==> src/rtl/robot_pkg.sv <==
// Shared types for the robot move sequencer: orientation encodings, actions,
// FSM states, pose record and default map size.
package robot_pkg;

  localparam int DEFAULT_ROWS = 10;
  localparam int DEFAULT_COLS = 20;

  typedef enum logic [1:0] {
    NORTH = 2'b00,
    SOUTH = 2'b01,
    EAST  = 2'b10,
    WEST  = 2'b11
  } orient_t;

  typedef enum logic [1:0] {
    FORWARD,
    ROTATE_LEFT,
    ROTATE_RIGHT
  } action_t;

  typedef enum logic [2:0] {
    IDLE,
    WAIT,
    REQ,
    ACT,
    HALT
  } state_t;

  typedef struct packed {
    logic [5:0] row;
    logic [5:0] col;
    orient_t    orient;
  } pose_t;

  // Clockwise order is N -> E -> S -> W -> N.
  function automatic orient_t rotate_right(input orient_t o);
    unique case (o)
      NORTH: return EAST;
      EAST:  return SOUTH;
      SOUTH: return WEST;
      WEST:  return NORTH;
    endcase
  endfunction

  function automatic orient_t rotate_left(input orient_t o);
    unique case (o)
      NORTH: return WEST;
      WEST:  return SOUTH;
      SOUTH: return EAST;
      EAST:  return NORTH;
    endcase
  endfunction

endpackage

==> src/rtl/robot_next_pose.sv <==
// Combinational step decision: left-hand wall following with the map border
// treated as an obstacle ahead.
module robot_next_pose
  import robot_pkg::*;
#(
  parameter int ROWS = DEFAULT_ROWS,
  parameter int COLS = DEFAULT_COLS
) (
  input  pose_t   pose,
  input  logic    head,
  input  logic    left,
  input  logic    last_left,
  output logic    head_eff,
  output pose_t   next_pose,
  output action_t action
);

  localparam logic [5:0] ROW_MAX = 6'(ROWS);
  localparam logic [5:0] COL_MAX = 6'(COLS);

  logic at_edge;

  // NOTE: every output of a combinational block gets a default first so no
  // path through the case statements can infer a latch.
  always_comb begin
    at_edge   = 1'b0;
    next_pose = pose;
    action    = ROTATE_RIGHT;

    unique case (pose.orient)
      NORTH: at_edge = (pose.row == 6'd1);
      SOUTH: at_edge = (pose.row == ROW_MAX);
      EAST:  at_edge = (pose.col == COL_MAX);
      WEST:  at_edge = (pose.col == 6'd1);
    endcase

    head_eff = head | at_edge;

    if (!left && !last_left) begin
      action           = ROTATE_LEFT;
      next_pose.orient = rotate_left(pose.orient);
    end else if (!head_eff) begin
      // Forward is only chosen when the target cell is inside the map.
      action = FORWARD;
      unique case (pose.orient)
        NORTH: next_pose.row = pose.row - 6'd1;
        SOUTH: next_pose.row = pose.row + 6'd1;
        EAST:  next_pose.col = pose.col + 6'd1;
        WEST:  next_pose.col = pose.col - 6'd1;
      endcase
    end else begin
      action           = ROTATE_RIGHT;
      next_pose.orient = rotate_right(pose.orient);
    end
  end

endmodule

==> src/rtl/robot_move_sequencer.sv <==
// Step sequencer for the pipe-cleaning robot: pacing timer, sensor handshake,
// pose registers and stuck detection. Optional forward-move counter under
// ROBOT_STEP_COUNT_EN.
module robot_move_sequencer
  import robot_pkg::*;
#(
  parameter int         STEP_CYCLES  = 2,
  parameter int         ROWS         = DEFAULT_ROWS,
  parameter int         COLS         = DEFAULT_COLS,
  parameter int         START_ROW    = 1,
  parameter int         START_COL    = 1,
  parameter logic [1:0] START_ORIENT = 2'b00
) (
  input  logic        clock_50,
  input  logic        reset,
  input  logic        enable,
  output logic        sensor_req,
  input  logic        sensor_ack,
  input  logic        head,
  input  logic        left,
  output logic [5:0]  robot_row,
  output logic [5:0]  robot_column,
  output logic [1:0]  robot_orientation,
  output logic        step_done,
  output logic        stuck,
  output logic [15:0] step_count
);

  localparam int TIMER_W = (STEP_CYCLES > 1) ? $clog2(STEP_CYCLES) : 1;
  localparam logic [TIMER_W-1:0] TIMER_LOAD = TIMER_W'(STEP_CYCLES - 1);
  localparam pose_t START_POSE = '{row: 6'(START_ROW), col: 6'(START_COL),
                                   orient: orient_t'(START_ORIENT)};

  state_t               state, next_state;
  logic [TIMER_W-1:0]   timer;
  pose_t                pose, next_pose;
  logic                 head_q, left_q, last_left;
  logic [2:0]           turn_cnt;
  logic                 head_eff, turning_right, stuck_set;
  action_t              action;

  robot_next_pose #(.ROWS(ROWS), .COLS(COLS)) u_next_pose (
    .pose      (pose),
    .head      (head_q),
    .left      (left_q),
    .last_left (last_left),
    .head_eff  (head_eff),
    .next_pose (next_pose),
    .action    (action)
  );

  // A right turn is any blocked step that is not preempted by a left turn.
  assign turning_right = head_eff && (action != ROTATE_LEFT);
  assign stuck_set     = (state == ACT) && turning_right && (turn_cnt == 3'd3);

  always_comb begin
    next_state = state;
    unique case (state)
      IDLE: if (enable) next_state = WAIT;
      WAIT: if (timer == '0) next_state = REQ;
      REQ:  if (sensor_ack) next_state = ACT;
      ACT:  begin
        if (stuck_set)   next_state = HALT;
        else if (enable) next_state = WAIT;
        else             next_state = IDLE;
      end
      HALT: next_state = HALT;
      default: next_state = IDLE;
    endcase
  end

  // NOTE: sequential state uses non-blocking assignments so every register
  // samples the pre-edge values regardless of statement order.
  always_ff @(posedge clock_50) begin
    if (reset) begin
      state      <= IDLE;
      timer      <= '0;
      pose       <= START_POSE;
      head_q     <= 1'b0;
      left_q     <= 1'b0;
      last_left  <= 1'b0;
      turn_cnt   <= '0;
      stuck      <= 1'b0;
      sensor_req <= 1'b0;
      step_done  <= 1'b0;
    end else begin
      state      <= next_state;
      sensor_req <= (next_state == REQ);
      step_done  <= (state == ACT);

      if (next_state == WAIT && state != WAIT)
        timer <= TIMER_LOAD;
      else if (state == WAIT && timer != '0)
        timer <= timer - 1'b1;

      if (state == REQ && sensor_ack) begin
        head_q <= head;
        left_q <= left;
      end

      if (state == ACT) begin
        pose      <= next_pose;
        last_left <= (action == ROTATE_LEFT);
        turn_cnt  <= turning_right ? turn_cnt + 3'd1 : 3'd0;
      end

      if (stuck_set) stuck <= 1'b1;
    end
  end

  assign robot_row         = pose.row;
  assign robot_column      = pose.col;
  assign robot_orientation = pose.orient;

`ifdef ROBOT_STEP_COUNT_EN
  logic [15:0] fwd_count;

  always_ff @(posedge clock_50) begin
    if (reset)
      fwd_count <= '0;
    else if (state == ACT && action == FORWARD && fwd_count != 16'hFFFF)
      fwd_count <= fwd_count + 16'd1;
  end

  assign step_count = fwd_count;
`else
  assign step_count = '0;
`endif

endmodule

==> config.mk <==
export PLATFORM = ihp-sg13g2
export DESIGN_NAME = robot_move_sequencer
export DESIGN_NICKNAME = d
export VERILOG_FILES = /design/src/rtl/robot_pkg.sv /design/src/rtl/robot_next_pose.sv /design/src/rtl/robot_move_sequencer.sv
export SDC_FILE = /design/constraint.sdc
export NUM_CORES = 1
export LEC_CHECK = 0
export ABC_AREA = 1
export BUFFER_PORTS_ARGS = -buffer_cell sg13g2_buf_2
export CORE_MARGIN = 25
export CORE_UTILIZATION = 55
export DETAILED_ROUTE_END_ITERATION = 10
export GPL_ROUTABILITY_DRIVEN = 1
export PLACE_DENSITY = 0.86
export SYNTH_ARGS = -nofsm -noshare
export SYNTH_HDL_FRONTEND = slang
export SYNTH_SLANG_ARGS = --single-unit
==> constraint.sdc <==
create_clock -name clock_50 -period 1.4 [get_ports clock_50]
set_clock_uncertainty 0.05 [all_clocks]
set_input_delay 0 -clock clock_50 [delete_from_list [all_inputs] [get_ports clock_50]]
set_output_delay 0 -clock clock_50 [all_outputs]
set_load 0.02 [all_outputs]
==> results by stage, run 1 <==
Clocking:
- The clock reaches the later pin of the worst-skew pair after 0.19 ns.
- The sink count of the clock tree is 27.
- The root buffer selected by CTS is sg13g2_buf_4.
- TritonCTS built the clock tree.
- The total CTS buffers is 5.
- The deepest clock path buffer count is 2.
- The clock transition time at the flip-flop clock pins of the worst setup and hold paths is 0.05 ns.
- The H-tree depth is 2.

Pwr:
- VDD sags by at most 0.00552 V.
- The power density relative to cell area is 415 nW/um2.
- The cell leakage power is 0.0987 uW.

Setup path:
- The category of the worst setup path launch point is a flip-flop.
- The data required time of the critical path is 1.43 ns.
- The first element of the critical path is robot_orientation[0].
- The worst setup path is captured at a flip-flop.
- The capturing point of the worst reg2reg path is robot_column[0].
- The delay contributed by the slowest stage of the critical path is 0.23 ns.
- The arrival time at the worst endpoint is 1.36 ns.
- The cell family with the largest share of critical-path delay is simple AND/OR/NAND/NOR gates.
- The number of stages on the worst setup path is 11.
- Traced cell by cell, the critical path runs through buf_1 > nor2_2 > nand3_1 > nand2_1 > nand3_1 > nand2_2 > nor3_2 > nand2_2 > buf_2 > a21oi_1 > o21ai_1.
- Together, buffers and inverters on the worst path number 2.
- The most critical setup path has its endpoint at robot_column[0].
- The largest fanout on the critical path is 6.
- The internal reg-to-reg setup slack is 0.06 ns.
- The highest-delay cell along the critical path is sg13g2_dfrbpq_2.
- The critical path class is flip-flop to flip-flop.
- The number of cells on the worst reg-to-reg path is 11.
- The startpoint identified for the worst register-to-register timing path is robot_orientation[0].

Logic synthesis:
- Counting distinct cell types in the post-synthesis netlist gives 25.
- The mapped netlist covers 2940 um2.
- The number of synthesized register bits is 27.
- The sequential-to-total area share from yosys stat is 45.0%.
- The average instance area after synthesis is 13.7 um2.
- The yosys synthesis warning count is 1.
- Synthesis handed over a netlist of 214 instances.

STA:
- The least setup slack across all paths after layout is 0.0643 ns.
- The worst-margin pin slew is 0.195 ns.
- Setup violations remaining at the end of the flow were counted as 0.
- The number of pins with negative max-slew slack in the final report is 0.
- The total count of hold-check failures in the final report is 0.
- The minimum clock period after layout is 1.34 ns.
- The maximum frequency from static timing analysis is 749 MHz.
- The fraction of the cycle the final worst path needs is 95.4%.
- The number of max-fanout violations in the final report is 0.
- Headroom to the max-slew limit came out at 92.2%.
- The total negative slack is 0 ns.

Finish:
- Fill cells in the final layout number 252.
- The most common cell after layout, fill and taps aside is sg13g2_nand2_1.
- The number of nets at the end of the flow is 292.
- Leaving out fill and tap cells, the most frequent cells in the layout are sg13g2_nand2_1, sg13g2_tiehi, sg13g2_a21oi_1.
- The share of layout cells above drive strength 1 is 19.3%.
- The number of diodes added for antenna fixing is 0.
- Compared with the post-synthesis result, the final layout area differs by 22.4%.
- The utilization after layout is 72.9%.
- The sequential cell area in the final layout is 1330 um2.
- Summing all multi-input logic gate instances after layout gives 1320 um2.

Floorplan:
- The cell row count is 18.
- For this design the top-level I/O count stands at 39.
- For this configuration, the core starts out at a cell density of 59.6%.
- During tapcell insertion the tool placed 0 well taps.
- The area of the core is 4930 um2.
- The area of the die is 15,100 um2.
- The width of the chip is 123 um.
- The die boundary height is 123 um.

Detailed routing:
- The routed length on Metal2 is 2920 um.
- The post-detailed-route wirelength per cell is 18.5 um.
- The aggregate routed wire length is 5270 um.
- The via count normalized by instance count is 4.98.
- After detailed routing, the number of remaining DRC violations is 0.
- The number of nets with antenna violations after routing is 0.
- After detailed routing, the Metal4 layer carries 201 um of wire.
- For this run, the detailed router's first-pass iteration total came to 4.
- Wire segments on Metal3 add up to 2150 um in the final route.
- The initial DRC count is 54.
- The total via count after detailed routing is 1,418.

Global route:
- The first-pass GRT wire length is 8270 um.
- The via count of the first global-routing pass is 1,378.
- The remaining global-route overflow is 0.
- In the global route stage, overall resource usage came out at 4.77%.
- The initial antenna violation count is 0.
- Entering global routing, the biggest net connects 9 pins.

Placed design:
- The half-perimeter wire length after detailed placement is 4200 um.
- The count of port buffers added during placement is 22.
- Before CTS, the worst setup slack after placement is 0.0530 ns.
- At the end of routability-driven placement, the weighted congestion stood at 0.491.

Min path:
- The min-delay analysis places its worst path in the category primary input to flip-flop.

Run status:
- The flow ran to the end, and the final reports show no timing, DRC or antenna violations.

Job:
- The number of maximum-capacitance violations is 0.
[layer usage]
metal | track usage [%] | vias to the layer above | part of all wire (%)
Metal1 | - | 791 | -
Metal2 | 12.6 | 594 | 55
Metal3 | 6.93 | 33 | 41
Metal4 | 0.178 | 0 | 3.8
Metal5 | 0 | - | 0
[final cells by class]
type,count,area share [%]
Tie cell,43,8.68
Sequential cell,27,37.0
Multi-Input combinational cell,143,36.8
Inverter,24,4.24
Clock buffer,5,2.02
Clock inverter,1,0.151
Timing Repair Buffer,42,11.2
[how the worst min path moves through the flow]
stage	slack [ns]	cells after the start	end	from
floorplan	0.01	1	state[1]	reset
global placement	0.13	2	turn_cnt[2]	reset
detailed placement	0.14	2	state[2]	reset
CTS	0.0003	3	head_q	sensor_ack
global route	0.007	3	head_q	sensor_ack
finish	0.007	3	head_q	sensor_ack
[synthesized netlist by cell type (all sizes together)]
library cell	number	area, um2
xor2	2	29.0
o21ai	12	109
dfrbpq	27	1320
buf	18	131
nor3	8	87.1
inv	24	151
a21oi	27	250
nor2b	5	49.0
tielo	1	7.26
a21o	1	12.7
nand3b	1	12.7
a221oi	1	14.5
nand2b	4	36.3
xnor2	11	160
tiehi	1	7.26
nor2	23	178
nand2	42	327
nand3	6	54.4
[logic make-up after synthesis]
| kind of cell | after synthesis | synth area share [%] |
|---|---|---|
| DFF | 27 | 45.0 |
| AOI/OAI and AO/OA | 41 | 13.2 |
| xor gates and xnor gates | 13 | 6.42 |
| buffers and inverters | 42 | 9.57 |
| and+or+nand+nor | 89 | 25.3 |
| other | 2 | 0.494 |
[timing repair]
item | in CTS | in global routing
endpoints found under the setup margin | 0 | 20
setup buffers | 0 | 6
hold endpoints to repair | 8 | 0
hold buffers | 4 | 0
resized for setup | 0 | 7
[per-stage QoR]
step | total power, uW | hold slack (ns) | std cells | instance area (um2)
finish | 1490 | 0.00741 | 285 | 3590
floorplan | 1180 | 0.0126 | 255 | 3240
global placement | 1200 | 0.134 | 269 | 3390
CTS | 1490 | 0.000304 | 279 | 3540
detailed placement | 1200 | 0.140 | 269 | 3390
global route | 1550 | 0.00662 | 285 | 3590
[state kept, by name (all words and copies together), names as in the netlist]
signal and count:
head_q 1, sensor_req 1, robot_column 6, last_left 1
step_done 1, robot_orientation 2, turn_cnt 3, state 3
robot_row 6, stuck 1, left_q 1, timer 1
[worst min-delay path, delay by kind of cell]
family	cells	cell delay, ns
AOI/OAI and AO/OA	1	0.08
buffers and inverters	1	0.06
and+or+nand+nor	1	0.08
[where the power goes]
part	total (uW)	internal (uW)	switching, uW
combinational	127	41.3	85.7
clock	288	134	154
sequential	1070	1060	10.2
No activity file was read; power rests on OpenSTA's default activity.
==> run 2, diff against run 1 <==
--- a/config.mk
+++ b/config.mk
@@ -7,8 +7,10 @@
 export LEC_CHECK = 0
 export ABC_AREA = 1
 export BUFFER_PORTS_ARGS = -buffer_cell sg13g2_buf_2
+export CELL_PAD_IN_SITES_DETAIL_PLACEMENT = 0
+export CELL_PAD_IN_SITES_GLOBAL_PLACEMENT = 1
 export CORE_MARGIN = 25
-export CORE_UTILIZATION = 55
+export CORE_UTILIZATION = 42
 export DETAILED_ROUTE_END_ITERATION = 10
 export GPL_ROUTABILITY_DRIVEN = 1
 export PLACE_DENSITY = 0.86
==> results by stage, run 2 (synthesized netlist as in run 1, its figures left out) <==
Global route:
- The total overflow left after global routing is 0.
- The maximum number of pins on one net before global-route repair is 9.
- The via count of the first global-routing pass is 1,433.
- The initial antenna violation count is 0.
- The first-pass GRT wire length is 8460 um.
- In the global route stage, overall resource usage came out at 4.23%.

Floorplan:
- The cell row count is 21.
- The region available for standard cell placement spans 6590 um2.
- The width of the chip is 134 um.
- The effective utilization at floorplan is 44.6%.
- The die boundary height is 134 um.
- The count of boundary I/O pins is 39.
- For this floorplan the total number of well-tap instances is 0.
- The floorplan step defined a die boundary enclosing 17,900 um2.

Setup path:
- The first element of the critical path is robot_orientation[0].
- The internal reg-to-reg setup slack is 0.11 ns.
- The critical path in this run is classified as flip-flop to flip-flop.
- The largest fanout on the critical path is 6.
- The number of cells on the worst reg-to-reg path is 11.
- The startpoint of the most critical register-to-register path is robot_orientation[0].
- The worst register-to-register path ends at robot_row[5].
- The category of the worst setup path launch point is a flip-flop.
- The cell family with the largest share of critical-path delay is simple AND/OR/NAND/NOR gates.
- The delay contributed by the slowest stage of the critical path is 0.24 ns.
- Data arrives at the worst endpoint at 1.32 ns.
- STA puts the critical path data required time at 1.43 ns.
- The worst setup path is captured at a flip-flop.
- The highest-delay cell along the critical path is sg13g2_dfrbpq_2.
- The critical path contains buffers and inverters numbering 2 combined.
- Walking the worst path, the cells encountered are inv_2 > nor2_2 > buf_2 > nand3_1 > nor2_2 > nor2_1 > a21oi_2 > nand2_1 > xnor2_1 > nand2_1 > a21oi_2.
- In this run the worst setup path terminates at robot_row[5].
- The number of stages on the worst setup path is 11.

Finish:
- The repair_antennas step left the layout with diodes totalling 0.
- Fill cells in the final layout number 394.
- Leaving out fill and tap cells, the most frequent cell in the layout is sg13g2_nand2_1.
- Of the cells placed in the final design, the portion with a size suffix greater than 1 is 20.1%.
- The final instance area is 3610 um2.
- The synthesis-to-finish area growth is 22.9%.
- In the layout the commonest cells are sg13g2_nand2_1, sg13g2_tiehi, sg13g2_a21oi_1, sg13g2_dfrbpq_1, sg13g2_buf_2.
- The number of nets at the end of the flow is 291.

STA:
- In this run the tightest slew margin relative to its limit is 92.4%.
- Of the available clock period, the critical path in the final layout requires 92.3%.
- The clock period could shrink to 1.29 ns.
- The number of max-fanout violations in the final report is 0.
- The number of pins with negative max-slew slack in the final report is 0.
- The maximum frequency from static timing analysis is 774 MHz.
- The number of failing setup endpoints in the final timing report is 0.
- The worst hold margin is 0.0386 ns.
- At the pin with the least slew margin, the transition time is 0.191 ns.
- In the final timing run, aggregate negative setup slack is 0 ns.
- The total count of hold-check failures in the final report is 0.

Clocking:
- Counting the buffers created by CTS gives 5.
- CTS built an H-tree with a depth of 2.
- The clock transition time at the flip-flop clock pins of the worst setup and hold paths is 0.05 ns.
- The later pin in the worst-skew pair is clocked with a latency of 0.20 ns.
- The root buffer cell chosen for the clock tree is sg13g2_buf_4.
- Counting every sink on the clock net gives 27.
- The clock tree from TritonCTS is done.
- The deepest clock path buffer count is 2.

Placed design:
- Routability-driven placement finished with a final weighted congestion of 0.484.
- Summed over all nets, the half-perimeter wirelength after detailed placement is 4310 um.
- In this run the tool buffered the top-level ports with 22 buffer cells.
- Summing all placed instances gives a cell area of 3410 um2.

Pwr:
- The cell leakage power is 0.199 uW.
- For this design the ratio of total power to cell area is 416 nW/um2.
- The worst-case IR drop observed on VDD is 0.00485 V.

Detailed routing:
- After detailed routing, the average wire length per cell comes to 18.9 um.
- The routed design uses 29 um of Metal4 wire.
- The total via count after detailed routing is 1,351.
- The routed length on Metal3 is 2090 um.
- The number of nets with antenna violations after routing is 0.
- The detailed router put a total of 3260 um of wire on Metal2.
- The via count normalized by instance count is 4.76.
- The aggregate routed wire length is 5380 um.
- The number of detailed-routing iterations run before antenna repair is 4.
- For this run, design rule violations remaining after detail routing come to 0.
- The detailed router finished its first iteration with 53 violations.

Run status:
- The run finished with clean final reports.

Job:
- Across the run, the number of max-cap violations was 0.

Min path:
- The tightest min-delay check is of the primary input to flip-flop type.
[run 2: area by class of cell]
cell class / count / area (um2) / share of cell area, %
clock inverters: 1 / 5.44 / 0.151
inverters: 24 / 151 / 4.17
multi-input cells: 143 / 1340 / 37.1
repair buffers: 41 / 403 / 11.2
clock buffers: 5 / 72.6 / 2.01
tie cells: 43 / 312 / 8.65
flip-flops and latches: 27 / 1330 / 36.8
[run 2: routing by layer]
| metal | part of all wire [%] | track usage (%) |
|---|---|---|
| Metal2 | 61 | 10.9 |
| Metal3 | 39 | 6.52 |
| Metal4 | 0.54 | 0 |
| Metal5 | 0 | 0 |
[run 2: worst min path at each step]
stage,start,to,slack (ns),cells after the start
2_1_floorplan,reset,state[1],0.01,1
3_3_place_gp,reset,turn_cnt[2],0.13,2
3_5_place_dp,reset,state[0],0.14,2
4_1_cts,enable,state[0],0.04,5
5_1_grt,enable,state[0],0.05,5
6_report,enable,state[0],0.04,5
[run 2: power breakdown]
group	total, uW	internal [uW]	switching (uW)
clock network	302	134	167
logic	126	41.5	84.3
registers	1070	1060	10.3
[run 2: timing repair]
action / in CTS / in global routing
setup buffers: 0 / 2
endpoints found under the hold margin: 7 / 0
endpoints found under the setup margin: 0 / 19
resized for setup: 0 / 8
hold buffers: 5 / 0
[run 2: worst min-delay path: stages]
cell and delay [ns]:
sg13g2_buf_2 0.06, sg13g2_inv_1 0.04, sg13g2_nor2_1 0.04, sg13g2_nand2_1 0.05, sg13g2_a21oi_1 0.06
[run 2: metrics by stage]
| step | total power, uW | instances | utilization (%) | setup WS [ns] |
|---|---|---|---|---|
| final | 1500 | 284 | 54.7 | 0.108 |
| after global routing | 1560 | 284 | 54.7 | -0.0180 |
| after CTS | 1510 | 282 | 54.1 | 0.0278 |
| after detailed placement | 1200 | 271 | 51.7 | 0.0477 |
| after global placement | 1200 | 271 | 51.7 | 0.0673 |
| after floorplan | 1180 | 255 | - | 0.115 |
==> run 3, diff against run 2 <==
--- a/config.mk
+++ b/config.mk
@@ -5,15 +5,15 @@
 export SDC_FILE = /design/constraint.sdc
 export NUM_CORES = 1
 export LEC_CHECK = 0
-export ABC_AREA = 1
 export BUFFER_PORTS_ARGS = -buffer_cell sg13g2_buf_2
 export CELL_PAD_IN_SITES_DETAIL_PLACEMENT = 0
 export CELL_PAD_IN_SITES_GLOBAL_PLACEMENT = 1
 export CORE_MARGIN = 25
-export CORE_UTILIZATION = 42
+export CORE_UTILIZATION = 43
 export DETAILED_ROUTE_END_ITERATION = 10
 export GPL_ROUTABILITY_DRIVEN = 1
 export PLACE_DENSITY = 0.86
 export SYNTH_ARGS = -nofsm -noshare
 export SYNTH_HDL_FRONTEND = slang
+export SYNTH_HIERARCHICAL = 1
 export SYNTH_SLANG_ARGS = --single-unit
==> results by stage, run 3 <==
Run status:
- The run finished, with violations left.
- The final reports fail on setup timing.

Logic synthesis:
- The commonest cells after synthesis are sg13g2_nand2_1, sg13g2_dfrbpq_1, sg13g2_a21oi_1, sg13g2_buf_1, sg13g2_nor2_1.
- The top cell type by area accounts for 40.6% of the synthesized area.
- The sequential-to-total area share from yosys stat is 40.6%.
- After synthesis the cells add up to 3260 um2.
- During synthesis, Yosys emitted a total of 4 warnings.
- The cell accounting for the most synthesized area is sg13g2_dfrbpq_1.
- Ranked by total cell area, the synthesized netlist is headed by sg13g2_dfrbpq_1, sg13g2_nand2_1, sg13g2_a21oi_1.
- The synthesized netlist contains 34 unique library cells.
- A synthesized cell averages 14.6 um2.
- After technology mapping, the gate count stands at 223.
- The number of synthesized register bits is 27.
- In the post-synthesis netlist, the cell with the most instances is sg13g2_nand2_1.
- The main flop type after synthesis is sg13g2_dfrbpq_1.

Clocking:
- Clock latency on the worst-skew pair, taken at its later pin, is 0.20 ns.
- The tree is rooted in a sg13g2_buf_4.
- No sink is reached through more buffers than the 2 on the longest clock path.
- CTS saw 27 sinks.
- The total CTS buffers is 5.
- Clock-pin slew was measured on the worst setup and hold paths at 0.05 ns.
- The H-tree depth is 2.
- TritonCTS built the clock tree.

Detailed routing:
- The via count normalized by instance count is 5.01.
- The number of nets with antenna violations after routing is 0.
- The post-detailed-route wirelength per cell is 19.5 um.
- After detailed routing, the number of remaining DRC violations is 0.
- In this run, the number of DRC markers left after iteration 0 of detailed routing was 76.
- The pre-antenna-repair detailed-routing pass consisted of 4 iterations.
- The aggregate routed wire length is 6050 um.
- The total via count after detailed routing is 1,554.

Setup path:
- The setup check on the worst reg-to-reg path leaves a slack of -0.002 ns.
- The critical path is of the flip-flop to flip-flop type.
- The element type at the critical path end is a flip-flop.
- At the worst endpoint, the required time is 1.44 ns.
- On the worst path, the slowest cell contributes a delay of 0.22 ns.
- The signal on the critical path passes through buf_1 > nor2b_2 > a22oi_1 > nor3_2 > nor2_2 > inv_1 > inv_2 > or4_1 > a221oi_1 > and2_1.
- The capturing point of the worst reg2reg path is sensor_req.
- For the worst flop-to-flop path, the logic depth is 10.
- The category of the worst setup path launch point is a flip-flop.
- The arrival time at the worst endpoint is 1.44 ns.
- The largest fanout on the critical path is 7.
- The highest-delay cell along the critical path is sg13g2_dfrbpq_2.
- In this run the critical register-to-register path is launched from robot_orientation[0].

STA:
- The total count of hold-check failures in the final report is 0.
- The maximum frequency from static timing analysis is 713 MHz.
- Setup repair after global routing could not meet its margin everywhere.
- Final hold analysis gives a worst-case slack of 0.0108 ns.
- The least setup slack across all paths after layout is -0.00188 ns.
- The number of failing setup endpoints in the final timing report is 1.
- For the final routed database, the setup TNS stands at -0.00188 ns.
- The final critical path takes up 100% of the cycle.
- The number of max-fanout violations in the final report is 0.
- The number of pins with negative max-slew slack in the final report came to 0.
- The normalized max-slew margin is 91.7%.
- For the pin with the worst max-slew slack, the measured transition is 0.209 ns.
- Counting I/O delays and the setup requirement, the final critical path takes 1.40 ns.

Pwr:
- The clock network is responsible for 20.5% of the overall power.
- For this design the total switching power over the nets is 267 uW.
- The internal portion of the total power is 1250 uW.
- The cell leakage power is 0.213 uW.
- Of the total power, the share spent switching nets is 17.7%.
- The power density relative to cell area is 380 nW/um2.
- The total power is 1510 uW.
- Combinational cells account for 9.2% of the total power.
- The sequential fraction of design power is 70.3%.
- The worst-case vdd ir drop is 0.00381 V.

Placed design:
- Summed over all nets, the half-perimeter wirelength after detailed placement is 4870 um.
- The instance count after placement with tap cells included is 295.
- The count of port buffers added during placement is 22.
- Routability-driven placement finished with a final weighted congestion of 0.479.

Global route:
- The initial antenna violation count is 0.
- The via count of the first global-routing pass is 1,610.
- The Metal2 demand-to-capacity share in global routing is 10.7%.
- The remaining global-route overflow is 0.
- The routing layer with the top usage in global route is Metal2.
- The Metal3 capacity usage during global routing is 6.75%.
- The global-route usage over all layers is 4.26%.
- Entering global routing, the biggest net connects 9 pins.
- The first-pass GRT wire length is 9400 um.
- For this run, global-route usage on Metal4 was measured as 0%.

Floorplan:
- For this floorplan the total number of well-tap instances is 0.
- The die is 137 um tall.
- The cell row count is 22.
- The area of the die is 18,800 um2.
- The effective utilization at floorplan is 45.3%.
- The core region is 7190 um2.
- The width of the chip is 137 um.
- The count of boundary I/O pins is 39.

Min path:
- The launch instance of the worst min-delay path is left.
- The end point of the most critical hold path is left_q.
- The min-delay analysis places its worst path in the category primary input to flip-flop.
- The hold-critical path depth is 3.

Finish:
- In the final layout, the share of cells above drive strength 1 is 18.1%.
- The utilization after layout is 55.5%.
- The top cell types in the final layout, fill and taps aside, are sg13g2_buf_1, sg13g2_nand2_1, sg13g2_buf_2.
- Once layout is complete, the cells apart from fillers number 310.
- The most common cell after layout, fill and taps aside is sg13g2_buf_1.
- From synthesis to final layout, the design area changed by 22.5%.
- The number of antenna diodes in the final layout is 0.
- In the final design database the tool counted 316 nets.
- The count of filler cells inserted in the layout is 427.

Job:
- The number of maximum-capacitance violations is 0.
-- run 3: what timing repair did --
item,in CTS,in global routing
gates cloned,0,0
pin swaps,1,6
endpoints found under the setup margin,2,11
hold endpoints to repair,6,1
setup buffers,0,6
hold buffers,1,1
gates resized for setup,0,6
-- run 3: metrics by stage --
stage	cell area, um2	setup slack, ns
6_report	3990	-0.00188
2_1_floorplan	3590	-0.0633
3_3_place_gp	3800	0.0412
3_5_place_dp	3800	0.00763
5_1_grt	3990	-0.112
4_1_cts	3900	0.00491
-- run 3: cell families after synthesis --
family          count (synthesis)  share of synthesized area, %
compound gates                 38                          11.4
xor+xnor                       14                          6.24
buf+inv                        33                          8.53
flops                          27                          40.6
mux                             6                          3.34
other cells                     2                         0.446
simple gates                  103                          29.4
-- run 3: layout make-up --
type	instances	area [um2]	area share, %
multi-input combinational	161	1680	42.1
sequential	27	1340	33.5
clock buffer	6	79.8	2.00
tie	43	312	7.83
clock inverter	1	5.44	0.136
inverter	9	50.8	1.27
timing repair buffer	63	526	13.2
-- run 3: worst max path at each step --
stage                               from    endpoint
finish              robot_orientation[0]  sensor_req
global route        robot_orientation[0]       stuck
CTS                      robot_column[0]  sensor_req
detailed placement  robot_orientation[0]  sensor_req
global placement    robot_orientation[0]  sensor_req
floorplan           robot_orientation[0]  sensor_req
-- run 3: layer usage --
| layer | vias up | routed length [um] |
|---|---|---|
| Metal5 | - | 0 |
| Metal2 | 661 | 3520 |
| Metal4 | 0 | 44 |
| Metal1 | 887 | - |
| Metal3 | 6 | 2490 |
-- run 3: worst max-delay path: cells and delay by family (launching register included) --
family / cells / cell delay [ns]
buffers and inverters: 3 / 0.15
AND/OR/NAND/NOR: 5 / 0.58
AO/OA/AOI/OAI: 2 / 0.29
flip-flops: 1 / 0.22
-- run 3: power by group through the flow --
stage	clock [uW]	combinational (uW)	sequential, uW
CTS	322	133	1060
finish	310	140	1060
global placement	0	130	1080
floorplan	0	108	1080
detailed placement	0	131	1080
global route	343	157	1060
